File: config.mk
export PLATFORM = asap7
export DESIGN_NAME = icache_refill
export DESIGN_NICKNAME = d
export VERILOG_FILES = /design/src/rtl/icache_refill.sv
export SDC_FILE = /design/constraint.sdc
export NUM_CORES = 1
export LEC_CHECK = 0
export BUFFER_PORTS_ARGS = -buffer_cell BUFx2_ASAP7_75t_R
export CORE_UTILIZATION = 55
export CORNER = TC
export DETAILED_ROUTE_END_ITERATION = 16
export PLACE_DENSITY = 0.86
export SKIP_LAST_GASP = 1
export SYNTH_ARGS = -nofsm -noshare
export SYNTH_HDL_FRONTEND = slang
export SYNTH_SLANG_ARGS = --single-unit
export TNS_END_PERCENT = 100
File: constraint.sdc
# times in ps, capacitances in fF
create_clock -name clk -period 990 [get_ports clk]
set_input_delay 247.5 -clock clk [delete_from_list [all_inputs] [get_ports clk]]
set_output_delay 247.5 -clock clk [all_outputs]
set_load 3 [all_outputs]
File: src/rtl/icache_refill.sv
// icache_refill: memory-side line-fill engine for the instruction cache.
// Takes a level-held request and reads BLOCK_SIZE consecutive words from a
// fixed-latency word RAM. The words go back to the cache as single-cycle
// mem_val pulses, in ascending address order.
// Optional build macro ICACHE_REFILL_STATS_EN adds two saturating counters,
// refill_cnt and stall_cnt.
//
// state | meaning
// ------+---------------------------------------------------------------
// IDLE  | no burst; waits for mem_req and latches the line base address
// ISSUE | ram_en high; one word read accepted per granted cycle
// DRAIN | all reads accepted; waits for the last word to be returned
// DONE  | line delivered; waits for mem_req to fall before a new burst
module icache_refill #(
    parameter int BLOCK_SIZE  = 8,
    parameter int RAM_LATENCY = 1
) (
    input  logic        clk,
    input  logic        reset,
    input  logic        mem_req,
    input  logic [31:0] mem_addr,
    output logic        mem_val,
    output logic [31:0] mem_data,
    output logic        ram_en,
    output logic [31:0] ram_addr,
    input  logic        ram_gnt,
    input  logic [31:0] ram_rdata
`ifdef ICACHE_REFILL_STATS_EN
    ,
    output logic [31:0] refill_cnt,
    output logic [31:0] stall_cnt
`endif
);

    localparam int OFF_W = $clog2(BLOCK_SIZE * 4);
    localparam int CNT_W = $clog2(BLOCK_SIZE) + 1;
    localparam logic [CNT_W-1:0] LAST_IDX = CNT_W'(BLOCK_SIZE - 1);
    localparam logic [CNT_W-1:0] BLK_CNT  = CNT_W'(BLOCK_SIZE);

    typedef enum logic [1:0] {
        IDLE  = 2'd0,
        ISSUE = 2'd1,
        DRAIN = 2'd2,
        DONE  = 2'd3
    } state_t;

    state_t                 state_q, state_d;
    logic [31:0]            base_q, base_d;
    logic [CNT_W-1:0]       issue_cnt_q, issue_cnt_d;
    logic [CNT_W-1:0]       ret_cnt_q, ret_cnt_d;
    logic [RAM_LATENCY-1:0] vld_q, vld_d;
    logic                   mem_val_q, mem_val_d;
    logic [31:0]            mem_data_q, mem_data_d;

    logic                   rd_acc;
    logic                   rd_ret;
    logic [31:0]            word_off;
    logic                   unused_addr_bits;

    // The offset bits of the miss address are irrelevant: the line base is used.
    assign unused_addr_bits = ^mem_addr[OFF_W-1:0];

    // RAM request side is a pure decode of the state and issue counter, so
    // ram_addr stays stable across grant stalls.
    assign word_off = {{(32 - CNT_W - 2){1'b0}}, issue_cnt_q, 2'b00};
    assign ram_en   = (state_q == ISSUE);
    assign ram_addr = ram_en ? (base_q + word_off) : 32'd0;
    assign rd_acc   = ram_en & ram_gnt;
    assign rd_ret   = vld_q[RAM_LATENCY-1];

    assign mem_val  = mem_val_q;
    assign mem_data = mem_data_q;

    // Next-state logic for the burst FSM and its counters.
    always_comb begin
        state_d     = state_q;
        base_d      = base_q;
        issue_cnt_d = issue_cnt_q;
        ret_cnt_d   = ret_cnt_q;

        if (rd_ret) begin
            ret_cnt_d = ret_cnt_q + 1'b1;
        end

        case (state_q)
            IDLE: begin
                if (mem_req) begin
                    base_d      = {mem_addr[31:OFF_W], {OFF_W{1'b0}}};
                    issue_cnt_d = '0;
                    ret_cnt_d   = '0;
                    state_d     = ISSUE;
                end
            end
            ISSUE: begin
                if (rd_acc) begin
                    issue_cnt_d = issue_cnt_q + 1'b1;
                    if (issue_cnt_q == LAST_IDX) begin
                        state_d = DRAIN;
                    end
                end
            end
            DRAIN: begin
                // ret_cnt reaches BLOCK_SIZE on the same edge that raises the
                // final mem_val, so the last word is already out here.
                if (ret_cnt_q == BLK_CNT) begin
                    state_d = DONE;
                end
            end
            DONE: begin
                if (!mem_req) begin
                    state_d = IDLE;
                end
            end
            default: begin
                state_d = IDLE;
            end
        endcase
    end

    // Valid shift pipeline marks cycles in which ram_rdata carries a word.
    always_comb begin
        vld_d    = '0;
        vld_d[0] = rd_acc;
        for (int i = 1; i < RAM_LATENCY; i++) begin
            vld_d[i] = vld_q[i-1];
        end
    end

    // Return register: capture the RAM word and pulse mem_val for one cycle.
    always_comb begin
        mem_val_d  = rd_ret;
        mem_data_d = rd_ret ? ram_rdata : mem_data_q;
    end

    // State and datapath registers; reset also discards in-flight returns.
    always_ff @(posedge clk or negedge reset) begin
        if (!reset) begin
            state_q     <= IDLE;
            base_q      <= '0;
            issue_cnt_q <= '0;
            ret_cnt_q   <= '0;
            vld_q       <= '0;
            mem_val_q   <= 1'b0;
            mem_data_q  <= '0;
        end else begin
            state_q     <= state_d;
            base_q      <= base_d;
            issue_cnt_q <= issue_cnt_d;
            ret_cnt_q   <= ret_cnt_d;
            vld_q       <= vld_d;
            mem_val_q   <= mem_val_d;
            mem_data_q  <= mem_data_d;
        end
    end

`ifdef ICACHE_REFILL_STATS_EN
    logic [31:0] refill_cnt_q, refill_cnt_d;
    logic [31:0] stall_cnt_q, stall_cnt_d;

    // Saturating counters: completed refills and grant-stalled issue cycles.
    always_comb begin
        refill_cnt_d = refill_cnt_q;
        stall_cnt_d  = stall_cnt_q;
        if ((state_q != DONE) && (state_d == DONE) && (refill_cnt_q != 32'hFFFF_FFFF)) begin
            refill_cnt_d = refill_cnt_q + 32'd1;
        end
        if ((state_q == ISSUE) && !ram_gnt && (stall_cnt_q != 32'hFFFF_FFFF)) begin
            stall_cnt_d = stall_cnt_q + 32'd1;
        end
    end

    // Statistics registers.
    always_ff @(posedge clk or negedge reset) begin
        if (!reset) begin
            refill_cnt_q <= '0;
            stall_cnt_q  <= '0;
        end else begin
            refill_cnt_q <= refill_cnt_d;
            stall_cnt_q  <= stall_cnt_d;
        end
    end

    assign refill_cnt = refill_cnt_q;
    assign stall_cnt  = stall_cnt_q;
`endif

endmodule

# After elaboration in Yosys (flattened, before gate mapping)
# Cells that the tools add are included.
# Widths: inputs -> output; s select.
[totals] output_inout_bits=66 inputBits=68 ff_bits=71
[op_classes] bitwise_logic=1 add_sub_neg=3 reduce_logical=5 n_eq_ne=10 n_mux=13
[op_table] operator="$add 32x6->32" count=1
[op_table] operator="$mux 32" count=1
[op_table] operator="$mux 4" count=5
[op_table] operator="$mux 2" count=5
[op_table] operator="$add 4x1->4 const B" count=2
[op_table] operator="$pmux 2 s4" count=1
[op_table] operator="$pmux 4 s2" count=1
[op_table] operator="$ne 2x2->1 const B" count=3
[op_table] operator="$reduce_and 5->1" count=1
[op_table] operator="$eq 2x2->1 const B" count=2
[op_table] operator="$eq 4x3->1 const B" count=1
[op_table] operator="$eq 4x4->1 const B" count=1
[op_table] operator="$ne 2x1->1 const B" count=2
[op_table] operator="$reduce_and 3->1" count=1
[op_table] operator="$eq 2x1->1 const B" count=1
[op_table] operator="$logic_not 2->1" count=1
[op_table] operator="$reduce_and 2->1" count=1
[op_table] operator="$reduce_bool 2->1" count=1
[op_table] operator="$and 1x1->1" count=1

# Depth between registers and ports, before layout
# Gate-level depths: netlist (run 1).
[logic_depth] word_depth=4 mapped_depth=7 mapped_depth_nobuf=5

# Worst setup path before layout (run 1)
# Ideal clock, no wire load.
[synth_timing] path_type="flip-flop to output port" start="register base_q[5]" end="output port ram_addr[27]" path_stages_with_launch=8 n_path_buf=2 arrival_ps=300.2 path_slack_ps=442.3 path_cell_list="DFFASRHQNx1 > OR5x2 > OR2x2 > BUFx6f > OR2x2 > BUFx6f > OR3x1 > AOI211x1"
[synth_via] elab_chain_cells=2
[synth_lines] element="start, declared" line_no="48" source="logic [31:0] base_q, base_d;"
[synth_lines] element="start signal, assigned" line_no="147" source="base_q <= base_d;"
[synth_lines] element="$add 32x6->32" line_no="67" source="assign ram_addr = ram_en ? (base_q + word_off) : 32'd0;"
[synth_lines] element="$mux 32" line_no="67"
[synth_lines] element="end, declared" line_no="25" source="output logic [31:0] ram_addr,"
# Every way passes these cells.

# Worst setup path in the final report (run 1)
[layout_timing] start="register state_q[0]" end="output port ram_addr[23]"
[layout_via] elab_chain_cells=2
[layout_lines] element="start, declared" line_no="47" source="state_t state_q, state_d;"
[layout_lines] element="start signal, assigned" line_no="146" source="state_q <= state_d;"
[layout_lines] element="$eq 2x1->1" line_no="66" source="assign ram_en = (state_q == ISSUE);"
[layout_lines] element="$mux 32" line_no="67"
# Every way passes these cells.

==> out/qor.log, run 1 <==
INFO  timing         unrepaired_setup_endpoints_after_global_routing=no
INFO  power          power_per_cell_area=6900nW/um^2
INFO  setup_path     reg2reg_depth=2
INFO  setup_path     critical_path.max_fanout=27
INFO  detailed_routing detailedRoute.firstIterationViolations=53
INFO  clock_network  tritoncts=built
INFO  cells_and_area proportion_of_layout_cells_with_a_drive_suffix_above_1=35.8%
INFO  setup_path     endpoint_kind=output port
INFO  timing         final.setup_skew=7.50ps
INFO  synthesis      synth-seq-area-share=50.9%
INFO  detailed_routing average_wire_per_standard_cell=1.63microns
INFO  clock_network  cts_repair_resize_count=0
INFO  synthesis      synthSimpleGateAreaFrac=24.8%
INFO  cells_and_area post-route-util=70.7%
INFO  floorplanning  placeableCoreArea=95.0squm
INFO  detailed_routing detailed_route_via_count=3940
INFO  synthesis      synthFlopType=DFFASRHQNx1
INFO  setup_path     path_class=register to output port
INFO  synthesis      synthesis.instances=378
INFO  detailed_routing detail_route.drc_violations=0
INFO  setup_path     worst_setup_path_start_kind=register
INFO  timing         timing_worst_slew_pin_value=237ps
INFO  detailed_routing post_detailed_route_via_to_cell_ratio=6.12
INFO  power          vdd.ir_drop.worst=0.00204V
INFO  synthesis      synth_compound_area_share=14.7%
INFO  timing         layout_min_cycle_time=660ps
INFO  synthesis      warning_count_from_the_yosys_run=1
INFO  global_routing total_global_routing_track_utilization=9.26%
INFO  timing         totalNegativeSetupSlack=0ps
INFO  detailed_routing antenna_violation_net_count_after_detailed_routing=0
INFO  clock_network  clock_sinks=71
INFO  floorplanning  boundaryPins=134
INFO  timing         max-slew-margin-rel=25.9%
INFO  timing         timing.final.setup_violations=0
INFO  global_routing m4_usage=6.28%
INFO  setup_path     worst-endpoint-required=743ps
INFO  placement      dp_hpwl=790microns
INFO  cells_and_area layout-area-overhead-vs-synth=27.1%
INFO  floorplanning  dieArea=139squm
INFO  global_routing grtUsagem3=17.8%
INFO  floorplanning  number_of_cell_rows=36
INFO  clock_network  worst_setup_hold_path_clk_slew=41ps
INFO  floorplanning  y_dimension_of_the_die=11.8microns
INFO  floorplanning  floorplan.die.width=11.8microns
INFO  clock_network  cts-buffers-inserted=9
INFO  cells_and_area num_antenna_cells=0
INFO  synthesis      adder_cell_area_share_of_the_yosys_netlist=0%
INFO  global_routing vias_in_the_first_global_route=3780
INFO  synthesis      yosys_cell_types=27
INFO  global_routing grt_pass1_wl=1680microns
INFO  placement      place.port_buffers=126
INFO  global_routing total_global_routing_overflow=0
INFO  floorplanning  initial_core_util=55.7%
INFO  placement      post_dp_cell_area=65.8squm
INFO  timing         fin_crit_sh=66.7%
INFO  clock_network  bufs_on_longest_clock_path=2
INFO  cells_and_area finish.cell_count_without_fillers=644
INFO  detailed_routing drt_pass1_iterations=4
INFO  synthesis      mappedNetlistArea=52.9squm
INFO  detailed_routing drt_wl_total=1050microns
INFO  global_routing grt_busiest_layer=M2
INFO  synthesis      synth_xor_area_share=2.45%
INFO  timing         final_hold_viol_count=0
INFO  global_routing grt_max_degree=72
INFO  placement      placed_cells_incl_taps=628
INFO  cells_and_area postLayoutCellArea=67.2squm
INFO  clock_network  clkLatencyLatePin=65ps
INFO  run_status     run_status=complete, no violations
INFO  clock_network  cts_setup_buffers=0
INFO  timing         final_max_slew_viol_count=0
INFO  clock_network  cts.hold.buffers_added=0
INFO  job            drv.max_cap_violation_count=0
INFO  power          power.static_leakage=42.7nW
INFO  min_path       hold_path_depth=2
INFO  power          fin_total_pwr=0.000464W
INFO  timing         fmax=1510MHz
INFO  synthesis      synth.avg_cell_area=0.140squm
INFO  synthesis      largest_family_of_logic_cells_by_synthesized_area=simple AND/OR/NAND/NOR gates
INFO  clock_network  cts_htree_levels=3
INFO  synthesis      asyncSetResetFlopFracSynth=100%
INFO  setup_path     worstPathArrival=413ps
INFO  cells_and_area final_net_count=635
INFO  placement      gp_routability_congestion=0.557
INFO  min_path       hold_path.class=register to register
INFO  clock_network  cts.root.buffer_cell=BUFx2
INFO  synthesis      ys_ff_latch=71
INFO  global_routing grt_use_m2=18.4%
through the flow:
step / hold WS [ps] / setup slack [ps]
CTS: 73.5 / 332
global placement: 74.5 / 419
detailed placement: 76.2 / 411
finish: 73.1 / 330
global route: 77.1 / 311
floorplan: 71.6 / 442
registers in the layout, summed over array words and instances (netlist names):
register and cells:
mem_data 32, state_q 2, mem_val_d 1, base_q 27, issue_cnt_q 4, ret_cnt_q 4, mem_val 1
cell families (layout without fill, tap and decap cells):
kind of cell,Yosys count,after routing
xor gates and xnor gates,8,8
AOI/OAI and AO/OA,83,83
DFF,71,71
other,2,73
buffers and inverters,67,190
and+or+nand+nor,147,147
path summary, 6_finish.rpt:
kind | end | startpoint | slack, ps
hold / removal | ret_cnt_q[1]$_DFF_PN0_ | ret_cnt_q[0]$_DFF_PN0_ | 73
min in group asynchronous | mem_data[19]$_DFFE_PN0P_ | reset | 227
setup / recovery | ram_addr[23] | state_q[0]$_DFFE_PN0P_ | 330
hold reg to reg | ret_cnt_q[1]$_DFF_PN0_ | ret_cnt_q[0]$_DFF_PN0_ | 73
max in group asynchronous | ret_cnt_q[2]$_DFF_PN0_ | reset | 702
setup reg to reg | mem_data[3]$_DFFE_PN0P_ | mem_val_d$_DFF_PN0_ | 606
cells in the mapped netlist (4+ instances only):
master / count / area share, %
OR3x1: 18 / 3.0
OAI21x1: 8 / 1.8
INVx1: 46 / 3.8
AO21x1: 65 / 11
NOR2x1: 30 / 5.0
NAND2x1: 17 / 2.8
DFFASRHQNx1: 71 / 51
AND2x2: 37 / 6.1
OR2x2: 8 / 1.3
BUFx2: 19 / 2.6
XOR2x2: 4 / 1.2
OA21x2: 4 / 0.77
AND3x1: 27 / 4.5
power by group:
part | switching, W | total (W) | internal [W]
logic | 0.000119 | 0.000238 | 0.000119
clock network | 0.0000309 | 0.0000505 | 0.0000195
registers | 0.0000376 | 0.000175 | 0.000137
cell type report:
cell class,count,area (sq um)
clock buffers,12,1.11
clock inverters,4,0.335
fillers,542,27.8
inverters,46,2.01
multi-input cells,238,22.2
flip-flops and latches,71,26.9
well taps,72,2.10
tie cells,73,3.19
repair buffers,128,9.36
routing by layer:
metal,up-vias,wire length (microns)
M1,1528,-
M2,2054,345
M3,299,474
M4,59,174
M5,0,54
M6,0,0
M7,-,0
placed cells by master (no fill, tap or decap), types with 3 or more instances in the layout:
cell type and n:
BUFx2 136, DFFASRHQNx1 71, TIEHIx1 71, AO21x1 65, INVx1 46, AND2x2 37
NOR2x1 30, AND3x1 27, OR3x1 18, NAND2x1 17, OAI21x1 8, OR2x2 8
XOR2x2 4, OA21x2 4, XNOR2x2 3, OR4x2 3, INVx4 3
worst max-delay path: stages, from the launching register on:
cell         delay, ps
DFFASRHQNx1         81
INVx1               40
NAND2x1             34
INVx1               81
OA211x2             81
BUFx2               26
No activity file was read; power rests on OpenSTA's default activity.
==> run 2: changes to the inputs <==
--- a/config.mk
+++ b/config.mk
@@ -6,10 +6,10 @@
 export NUM_CORES = 1
 export LEC_CHECK = 0
 export BUFFER_PORTS_ARGS = -buffer_cell BUFx2_ASAP7_75t_R
-export CORE_UTILIZATION = 55
+export CORE_UTILIZATION = 47
 export CORNER = TC
 export DETAILED_ROUTE_END_ITERATION = 16
-export PLACE_DENSITY = 0.86
+export PLACE_DENSITY = 0.78
 export SKIP_LAST_GASP = 1
 export SYNTH_ARGS = -nofsm -noshare
 export SYNTH_HDL_FRONTEND = slang
==> constraint.sdc (replaced) <==
# times in ps, capacitances in fF
create_clock -name clk -period 530 [get_ports clk]
set_input_delay 132.5 -clock clk [delete_from_list [all_inputs] [get_ports clk]]
set_output_delay 132.5 -clock clk [all_outputs]
set_load 3 [all_outputs]
==> out/qor.log, run 2 (same netlist as run 1, synthesis figures left out) <==
INFO  detailed_routing post_detailed_route_via_to_cell_ratio=6.05
INFO  detailed_routing detailed_route_via_count=3963
INFO  timing         max-slew-margin-rel=25.6%
INFO  setup_path     critical_path.max_fanout=10
INFO  clock_network  cts-buffers-inserted=9
INFO  timing         fmax=1940MHz
INFO  global_routing grt_pass1_wl=1770microns
INFO  floorplanning  y_dimension_of_the_die=12.6microns
INFO  setup_path     path_class=register to output port
INFO  detailed_routing drt_pass1_iterations=3
INFO  floorplanning  placeableCoreArea=108squm
INFO  detailed_routing antenna_violation_net_count_after_detailed_routing=0
INFO  floorplanning  dieArea=159squm
INFO  min_path       hold_path.class=register to register
INFO  detailed_routing average_wire_per_standard_cell=1.66microns
INFO  timing         final_hold_viol_count=0
INFO  setup_path     reg2reg_slack=223ps
INFO  clock_network  clkLatencyLatePin=66ps
INFO  floorplanning  initial_core_util=48.9%
INFO  run_status     run_status=complete, no violations
INFO  timing         totalNegativeSetupSlack=0ps
INFO  clock_network  bufs_on_longest_clock_path=2
INFO  clock_network  cts_htree_levels=3
INFO  detailed_routing detail_route.drc_violations=0
INFO  cells_and_area largest_register_ffs=32
INFO  placement      dp_hpwl=811microns
INFO  timing         timing_worst_slew_pin_value=238ps
INFO  timing         final_max_slew_viol_count=0
INFO  setup_path     reg2reg_to=base_q[21]$_DFFE_PN0P_
INFO  setup_path     worstPathArrival=383ps
INFO  floorplanning  boundaryPins=134
INFO  cells_and_area mostFrequentLayoutCells=BUFx2, DFFASRHQNx1, TIEHIx1
INFO  setup_path     reg2reg_depth=4
INFO  clock_network  cts_repair_resize_count=0
INFO  detailed_routing detailedRoute.firstIterationViolations=64
INFO  global_routing total_global_routing_overflow=0
INFO  clock_network  clock_sinks=71
INFO  timing         final.setup_skew=7.46ps
INFO  timing         unrepaired_setup_endpoints_after_global_routing=no
INFO  power          power.static_leakage=43.4nW
INFO  clock_network  tritoncts=built
INFO  cells_and_area postLayoutCellArea=67.9squm
INFO  global_routing vias_in_the_first_global_route=3932
INFO  setup_path     regToRegStartpoint=state_q[1]$_DFFE_PN0P_
INFO  setup_path     worst-endpoint-required=398ps
INFO  cells_and_area final_common_cell=BUFx2
INFO  cells_and_area num_antenna_cells=0
INFO  min_path       min_to=ret_cnt_q[1]$_DFF_PN0_
INFO  timing         layout_min_cycle_time=515ps
INFO  power          fin_total_pwr=0.000869W
INFO  timing         timing.final.setup_violations=0
INFO  min_path       hold_path_depth=2
INFO  setup_path     worst_setup_path_start_kind=register
INFO  job            drv.max_cap_violation_count=0
INFO  timing         fin_crit_sh=97.2%
INFO  power          power_per_cell_area=12800nW/um^2
INFO  detailed_routing drt_wl_total=1090microns
INFO  placement      post_dp_cell_area=66.1squm
INFO  cells_and_area layout-area-overhead-vs-synth=28.3%
INFO  clock_network  cts.root.buffer_cell=BUFx2
INFO  placement      place.port_buffers=126
INFO  cells_and_area proportion_of_layout_cells_with_a_drive_suffix_above_1=36.6%
INFO  global_routing total_global_routing_track_utilization=8.35%
INFO  power          vdd.ir_drop.worst=0.00488V
INFO  clock_network  worst_setup_hold_path_clk_slew=36ps
INFO  placement      gp_routability_congestion=0.563
INFO  min_path       min-delay-start=ret_cnt_q[1]$_DFF_PN0_
INFO  floorplanning  floorplan.die.width=12.6microns
INFO  global_routing grt_max_degree=72
INFO  cells_and_area final_net_count=642
INFO  setup_path     endpoint_kind=output port
INFO  floorplanning  number_of_cell_rows=38
-- run 2: cell count changes in the layout (fill, tap and decap cells not counted) --
cell    before  now
BUFx6f       0    1
INVx4        3    2
BUFx10       1    0
INVx3        1    3
BUFx3        2    8
-- run 2: critical path, cell delays in order, from the launching register on --
cell and delay [ps]:
DFFASRHQNx1 73, OR5x2 71, OR2x2 43, OR2x2 48, OR3x1 39, AND3x1 19
BUFx2 24
-- run 2: stage by stage --
stage / setup WS (ps) / utilization, % / hold WS, ps / instances
3_5_place_dp: 76.1 / 61.2 / 75.9 / 634
4_1_cts: 8.40 / 62.6 / 73.6 / 652
6_report: 14.6 / 62.8 / 73.1 / 655
2_1_floorplan: 97.3 / - / 71.6 / 449
5_1_grt: 1.04 / 62.8 / 71.8 / 655
3_3_place_gp: 78.5 / 61.2 / 74.6 / 634
-- run 2: worst max-delay path by stage --
| stage | slack [ps] | startpoint | cells past startpoint | endpoint |
|---|---|---|---|---|
| after floorplan | 97 | base_q[5]$_DFFE_PN0P_ | 7 | ram_addr[27] |
| after global placement | 78 | base_q[5]$_DFFE_PN0P_ | 6 | ram_addr[26] |
| after detailed placement | 76 | issue_cnt_q[3]$_DFFE_PN0P_ | 6 | ram_addr[26] |
| after CTS | 8 | base_q[7]$_DFFE_PN0P_ | 6 | ram_addr[26] |
| after global routing | 1 | base_q[8]$_DFFE_PN0P_ | 6 | ram_addr[26] |
| final | 15 | base_q[8]$_DFFE_PN0P_ | 6 | ram_addr[26] |
-- run 2: final cells by class --
| cell class | count | area (sq um) |
|---|---|---|
| fillers | 589 | 40.2 |
| clock buffers | 11 | 0.904 |
| well taps | 76 | 2.22 |
| clock inverters | 5 | 0.394 |
| inverters | 46 | 2.01 |
| repair buffers | 135 | 10.0 |
| flip-flops and latches | 71 | 26.9 |
| multi-input cells | 238 | 22.2 |
| tie cells | 73 | 3.19 |
-- run 2: timing repair --
item,CTS,global route
endpoints found under the setup margin,2,2
hold buffers,0,0
setup buffers,2,3
pin swaps,0,0
-- run 2: layer usage --
metal,vias up,part of all wire (%),global-route usage [%],wire [microns]
M1,1543,-,-,-
M2,2097,35,17.4,378
M3,259,46,15.8,501
M4,64,14,4.54,151
M5,0,5.0,3.74,54
M6,0,0,0,0
M7,-,0,0,0
-- run 2: where the power goes --
part | internal (W) | switching, W
clock | 0.0000292 | 0.0000577
sequential | 0.000256 | 0.0000601
combinational | 0.000230 | 0.000236
==> run 3: changes to the inputs <==
--- a/config.mk
+++ b/config.mk
@@ -5,11 +5,13 @@
 export SDC_FILE = /design/constraint.sdc
 export NUM_CORES = 1
 export LEC_CHECK = 0
+export ABC_AREA = 1
 export BUFFER_PORTS_ARGS = -buffer_cell BUFx2_ASAP7_75t_R
-export CORE_UTILIZATION = 47
+export CORE_MARGIN = 1
+export CORE_UTILIZATION = 49
 export CORNER = TC
 export DETAILED_ROUTE_END_ITERATION = 16
-export PLACE_DENSITY = 0.78
+export PLACE_DENSITY = 0.83
 export SKIP_LAST_GASP = 1
 export SYNTH_ARGS = -nofsm -noshare
 export SYNTH_HDL_FRONTEND = slang
==> out/qor.log, run 3 <==
INFO  run_status     run_status=complete, no violations
INFO  synthesis      yosys_cell_types=27
INFO  synthesis      adder_cell_area_share_of_the_yosys_netlist=0%
INFO  power          power_per_cell_area=3560nW/um^2
INFO  synthesis      synth-seq-area-share=44.2%
INFO  setup_path     cp_top_family=simple AND/OR/NAND/NOR gates
INFO  clock_network  cts-buffers-inserted=9
INFO  detailed_routing antenna_violation_net_count_after_detailed_routing=0
INFO  detailed_routing drt_wl_total=1230microns
INFO  timing         layout_min_cycle_time=498ps
INFO  clock_network  cts_setup_buffers=0
INFO  synthesis      yosys-top-cells-count=NOR2x1, INVx1, DFFASRHQNx1, AO21x1, NAND2x1
INFO  clock_network  cts_repair_resize_count=0
INFO  setup_path     endpoint_kind=output port
INFO  detailed_routing detailedRoute.firstIterationViolations=107
INFO  placement      dp_hpwl=971microns
INFO  setup_path     critical_path.max_fanout=8
INFO  floorplanning  number_of_cell_rows=40
INFO  synthesis      synthDominantAreaCellType=DFFASRHQNx1
INFO  synthesis      synth.avg_cell_area=0.129squm
INFO  synthesis      mappedNetlistArea=60.9squm
INFO  global_routing total_global_routing_track_utilization=8.79%
INFO  placement      post_dp_cell_area=74.1squm
INFO  global_routing total_global_routing_overflow=0
INFO  timing         unrepaired_setup_endpoints_after_global_routing=no
INFO  power          power.static_leakage=59.3nW
INFO  cells_and_area largest_register_ffs=32
INFO  synthesis      synthSimpleGateAreaFrac=29.2%
INFO  detailed_routing drt_pass1_iterations=4
INFO  floorplanning  dieArea=173squm
INFO  synthesis      synthFlopType=DFFASRHQNx1
INFO  timing         fin_crit_sh=93.9%
INFO  cells_and_area post-route-util=63.4%
INFO  global_routing grt_pass1_wl=2020microns
INFO  setup_path     critical_path_cell_sequence=NOR2x2 > NAND2x2 > NOR2x2 > NAND2x1 > NOR2x1 > NAND2x1 > AOI21x1 > BUFx2
INFO  timing         timing.final.setup_violations=0
INFO  synthesis      synth_area_leaders=DFFASRHQNx1, NOR2x1, AO21x1, NAND2x1, INVx1
INFO  power          power.switching_fraction=32.2%
INFO  timing         timing_worst_slew_pin_value=220ps
INFO  cells_and_area postLayoutCellArea=75.7squm
INFO  detailed_routing detail_route.drc_violations=0
INFO  setup_path     path_class=register to output port
INFO  cells_and_area layout-area-overhead-vs-synth=24.4%
INFO  synthesis      synth_xor_area_share=0.263%
INFO  clock_network  cts_htree_levels=3
INFO  floorplanning  boundaryPins=134
INFO  synthesis      synth_compound_area_share=17.7%
INFO  timing         final.setup_skew=3.98ps
INFO  synthesis      largest_family_of_logic_cells_by_synthesized_area=simple AND/OR/NAND/NOR gates
INFO  timing         final_hold_viol_count=0
INFO  setup_path     worst-endpoint-required=398ps
INFO  setup_path     crit_path_top_delay_cell=DFFASRHQNx1
INFO  synthesis      asyncSetResetFlopFracSynth=100%
INFO  cells_and_area num_antenna_cells=0
INFO  detailed_routing average_wire_per_standard_cell=1.64microns
INFO  setup_path     worstPathArrival=365ps
INFO  clock_network  cts.root.buffer_cell=BUFx4
INFO  global_routing grt_max_degree=72
INFO  timing         final_max_slew_viol_count=0
INFO  power          vdd.ir_drop.worst=0.00157V
INFO  synthesis      netlist.area_leader.share=44.2%
INFO  clock_network  worst_setup_hold_path_clk_slew=25ps
INFO  power          power.share.combinational=13.8%
INFO  global_routing vias_in_the_first_global_route=4377
INFO  synthesis      warning_count_from_the_yosys_run=1
INFO  floorplanning  floorplan.die.width=13.1microns
INFO  clock_network  clock_sinks=71
INFO  min_path       hold_path.class=register to register
INFO  synthesis      yosysMostFrequentCell=NOR2x1
INFO  job            drv.max_cap_violation_count=0
INFO  clock_network  cts.hold.buffers_added=0
INFO  power          sequentialPowerShare=46.9%
INFO  placement      place.port_buffers=126
INFO  power          power.net_switching=0.0000869W
INFO  setup_path     worst_setup_path_start_kind=register
INFO  cells_and_area mostFrequentLayoutCells=BUFx2, NOR2x1, INVx1, DFFASRHQNx1, TIEHIx1
INFO  timing         max-slew-margin-rel=31.2%
INFO  cells_and_area final_common_cell=BUFx2
INFO  timing         fmax=2010MHz
INFO  clock_network  bufs_on_longest_clock_path=2
INFO  detailed_routing post_detailed_route_via_to_cell_ratio=5.97
INFO  clock_network  tritoncts=built
INFO  floorplanning  y_dimension_of_the_die=13.1microns
INFO  cells_and_area final_net_count=730
INFO  placement      gp_routability_congestion=0.580
INFO  power          power_frac_clock=39.3%
INFO  cells_and_area proportion_of_layout_cells_with_a_drive_suffix_above_1=26.4%
INFO  setup_path     critical_path_buffer_and_inverter_count=1
INFO  detailed_routing detailed_route_via_count=4457
INFO  power          cellInternalPower=0.000183W
INFO  floorplanning  placeableCoreArea=120squm
INFO  synthesis      ys_ff_latch=71
INFO  clock_network  clkLatencyLatePin=63ps
INFO  floorplanning  initial_core_util=50.9%
INFO  setup_path     critPathMaxStageDelay=88ps
INFO  synthesis      synthesis.instances=472
INFO  timing         totalNegativeSetupSlack=0ps
run 3: changes by cell type in the layout (fill, tap and decap cells not counted), moves of 18 or more:
| cell | previous run | this run |
|---|---|---|
| NOR2x1 | 30 | 111 |
| AND2x2 | 37 | 9 |
| NAND2x1 | 17 | 45 |
| INVx1 | 46 | 71 |
| AOI21x1 | 2 | 21 |
| AND3x1 | 27 | 9 |
run 3: kinds of logic (layout without fill, tap and decap cells):
family                 count (synthesis)  after routing
XOR/XNOR                               1              1
AND/OR/NAND/NOR                      192            192
AO/OA/AOI/OAI                        109            109
flip-flops                            71             71
buffers and inverters                 97            221
other                                  2             73
run 3: cell type report:
| class | instances | area, sq um |
|---|---|---|
| tap | 80 | 2.33 |
| inverter | 73 | 3.22 |
| clock buffer | 10 | 1.12 |
| fill | 639 | 43.8 |
| clock inverter | 6 | 0.525 |
| multi-input combinational | 302 | 28.7 |
| sequential | 71 | 26.9 |
| timing repair buffer | 132 | 9.71 |
| tie | 73 | 3.19 |
run 3: through the flow:
stage	power (W)	instances	hold slack [ps]	worst slack, ps
after floorplan	0.000151	543	59.9	146
after global placement	0.000167	731	61.5	108
after detailed placement	0.000167	731	62.1	104
after CTS	0.000271	747	61.2	31.2
after global routing	0.000279	747	63.0	14.9
final	0.000270	747	61.2	32.5
run 3: power groups by stage:
stage / sequential [W] / clock [W] / combinational [W]
6_report: 0.000126 / 0.000106 / 0.0000374
5_1_grt: 0.000127 / 0.000113 / 0.0000397
4_1_cts: 0.000126 / 0.000107 / 0.0000374
3_5_place_dp: 0.000130 / 0 / 0.0000373
3_3_place_gp: 0.000130 / 0 / 0.0000369
2_1_floorplan: 0.000129 / 0 / 0.0000215
run 3: routing by layer:
| layer | GRT usage [%] | wire (microns) | part of all wire (%) | vias to the layer above |
|---|---|---|---|---|
| M1 | - | - | - | 1760 |
| M2 | 18.6 | 418 | 34 | 2317 |
| M3 | 16.4 | 566 | 46 | 299 |
| M4 | 4.52 | 166 | 14 | 79 |
| M5 | 4.12 | 74 | 6.0 | 2 |
| M6 | 0 | 0 | 0 | 0 |
| M7 | 0 | 0 | 0 | - |
run 3: worst register-to-register path, stage delays in order, from the launching register on:
cell and delay [ps]:
DFFASRHQNx1 80, NAND2x1 30, NOR2x1 17, BUFx3 50
INVx1 38, NAND2x1 22, NAND2x1 19, OA21x2 24
run 3: final timing paths:
check                                           start                         end  depth (start not counted)  slack, ps
max                        issue_cnt_q[3]$_DFFE_PN0P_                ram_addr[30]                          8         32
min                        issue_cnt_q[2]$_DFFE_PN0P_  issue_cnt_q[2]$_DFFE_PN0P_                          1         61
max reg2reg                    state_q[1]$_DFFE_PN0P_  issue_cnt_q[0]$_DFFE_PN0P_                          7        233
min reg2reg                issue_cnt_q[2]$_DFFE_PN0P_  issue_cnt_q[2]$_DFFE_PN0P_                          1         61
max in group asynchronous                       reset      base_q[11]$_DFFE_PN0P_                          2        359
min in group asynchronous                       reset    mem_data[19]$_DFFE_PN0P_                          2        119
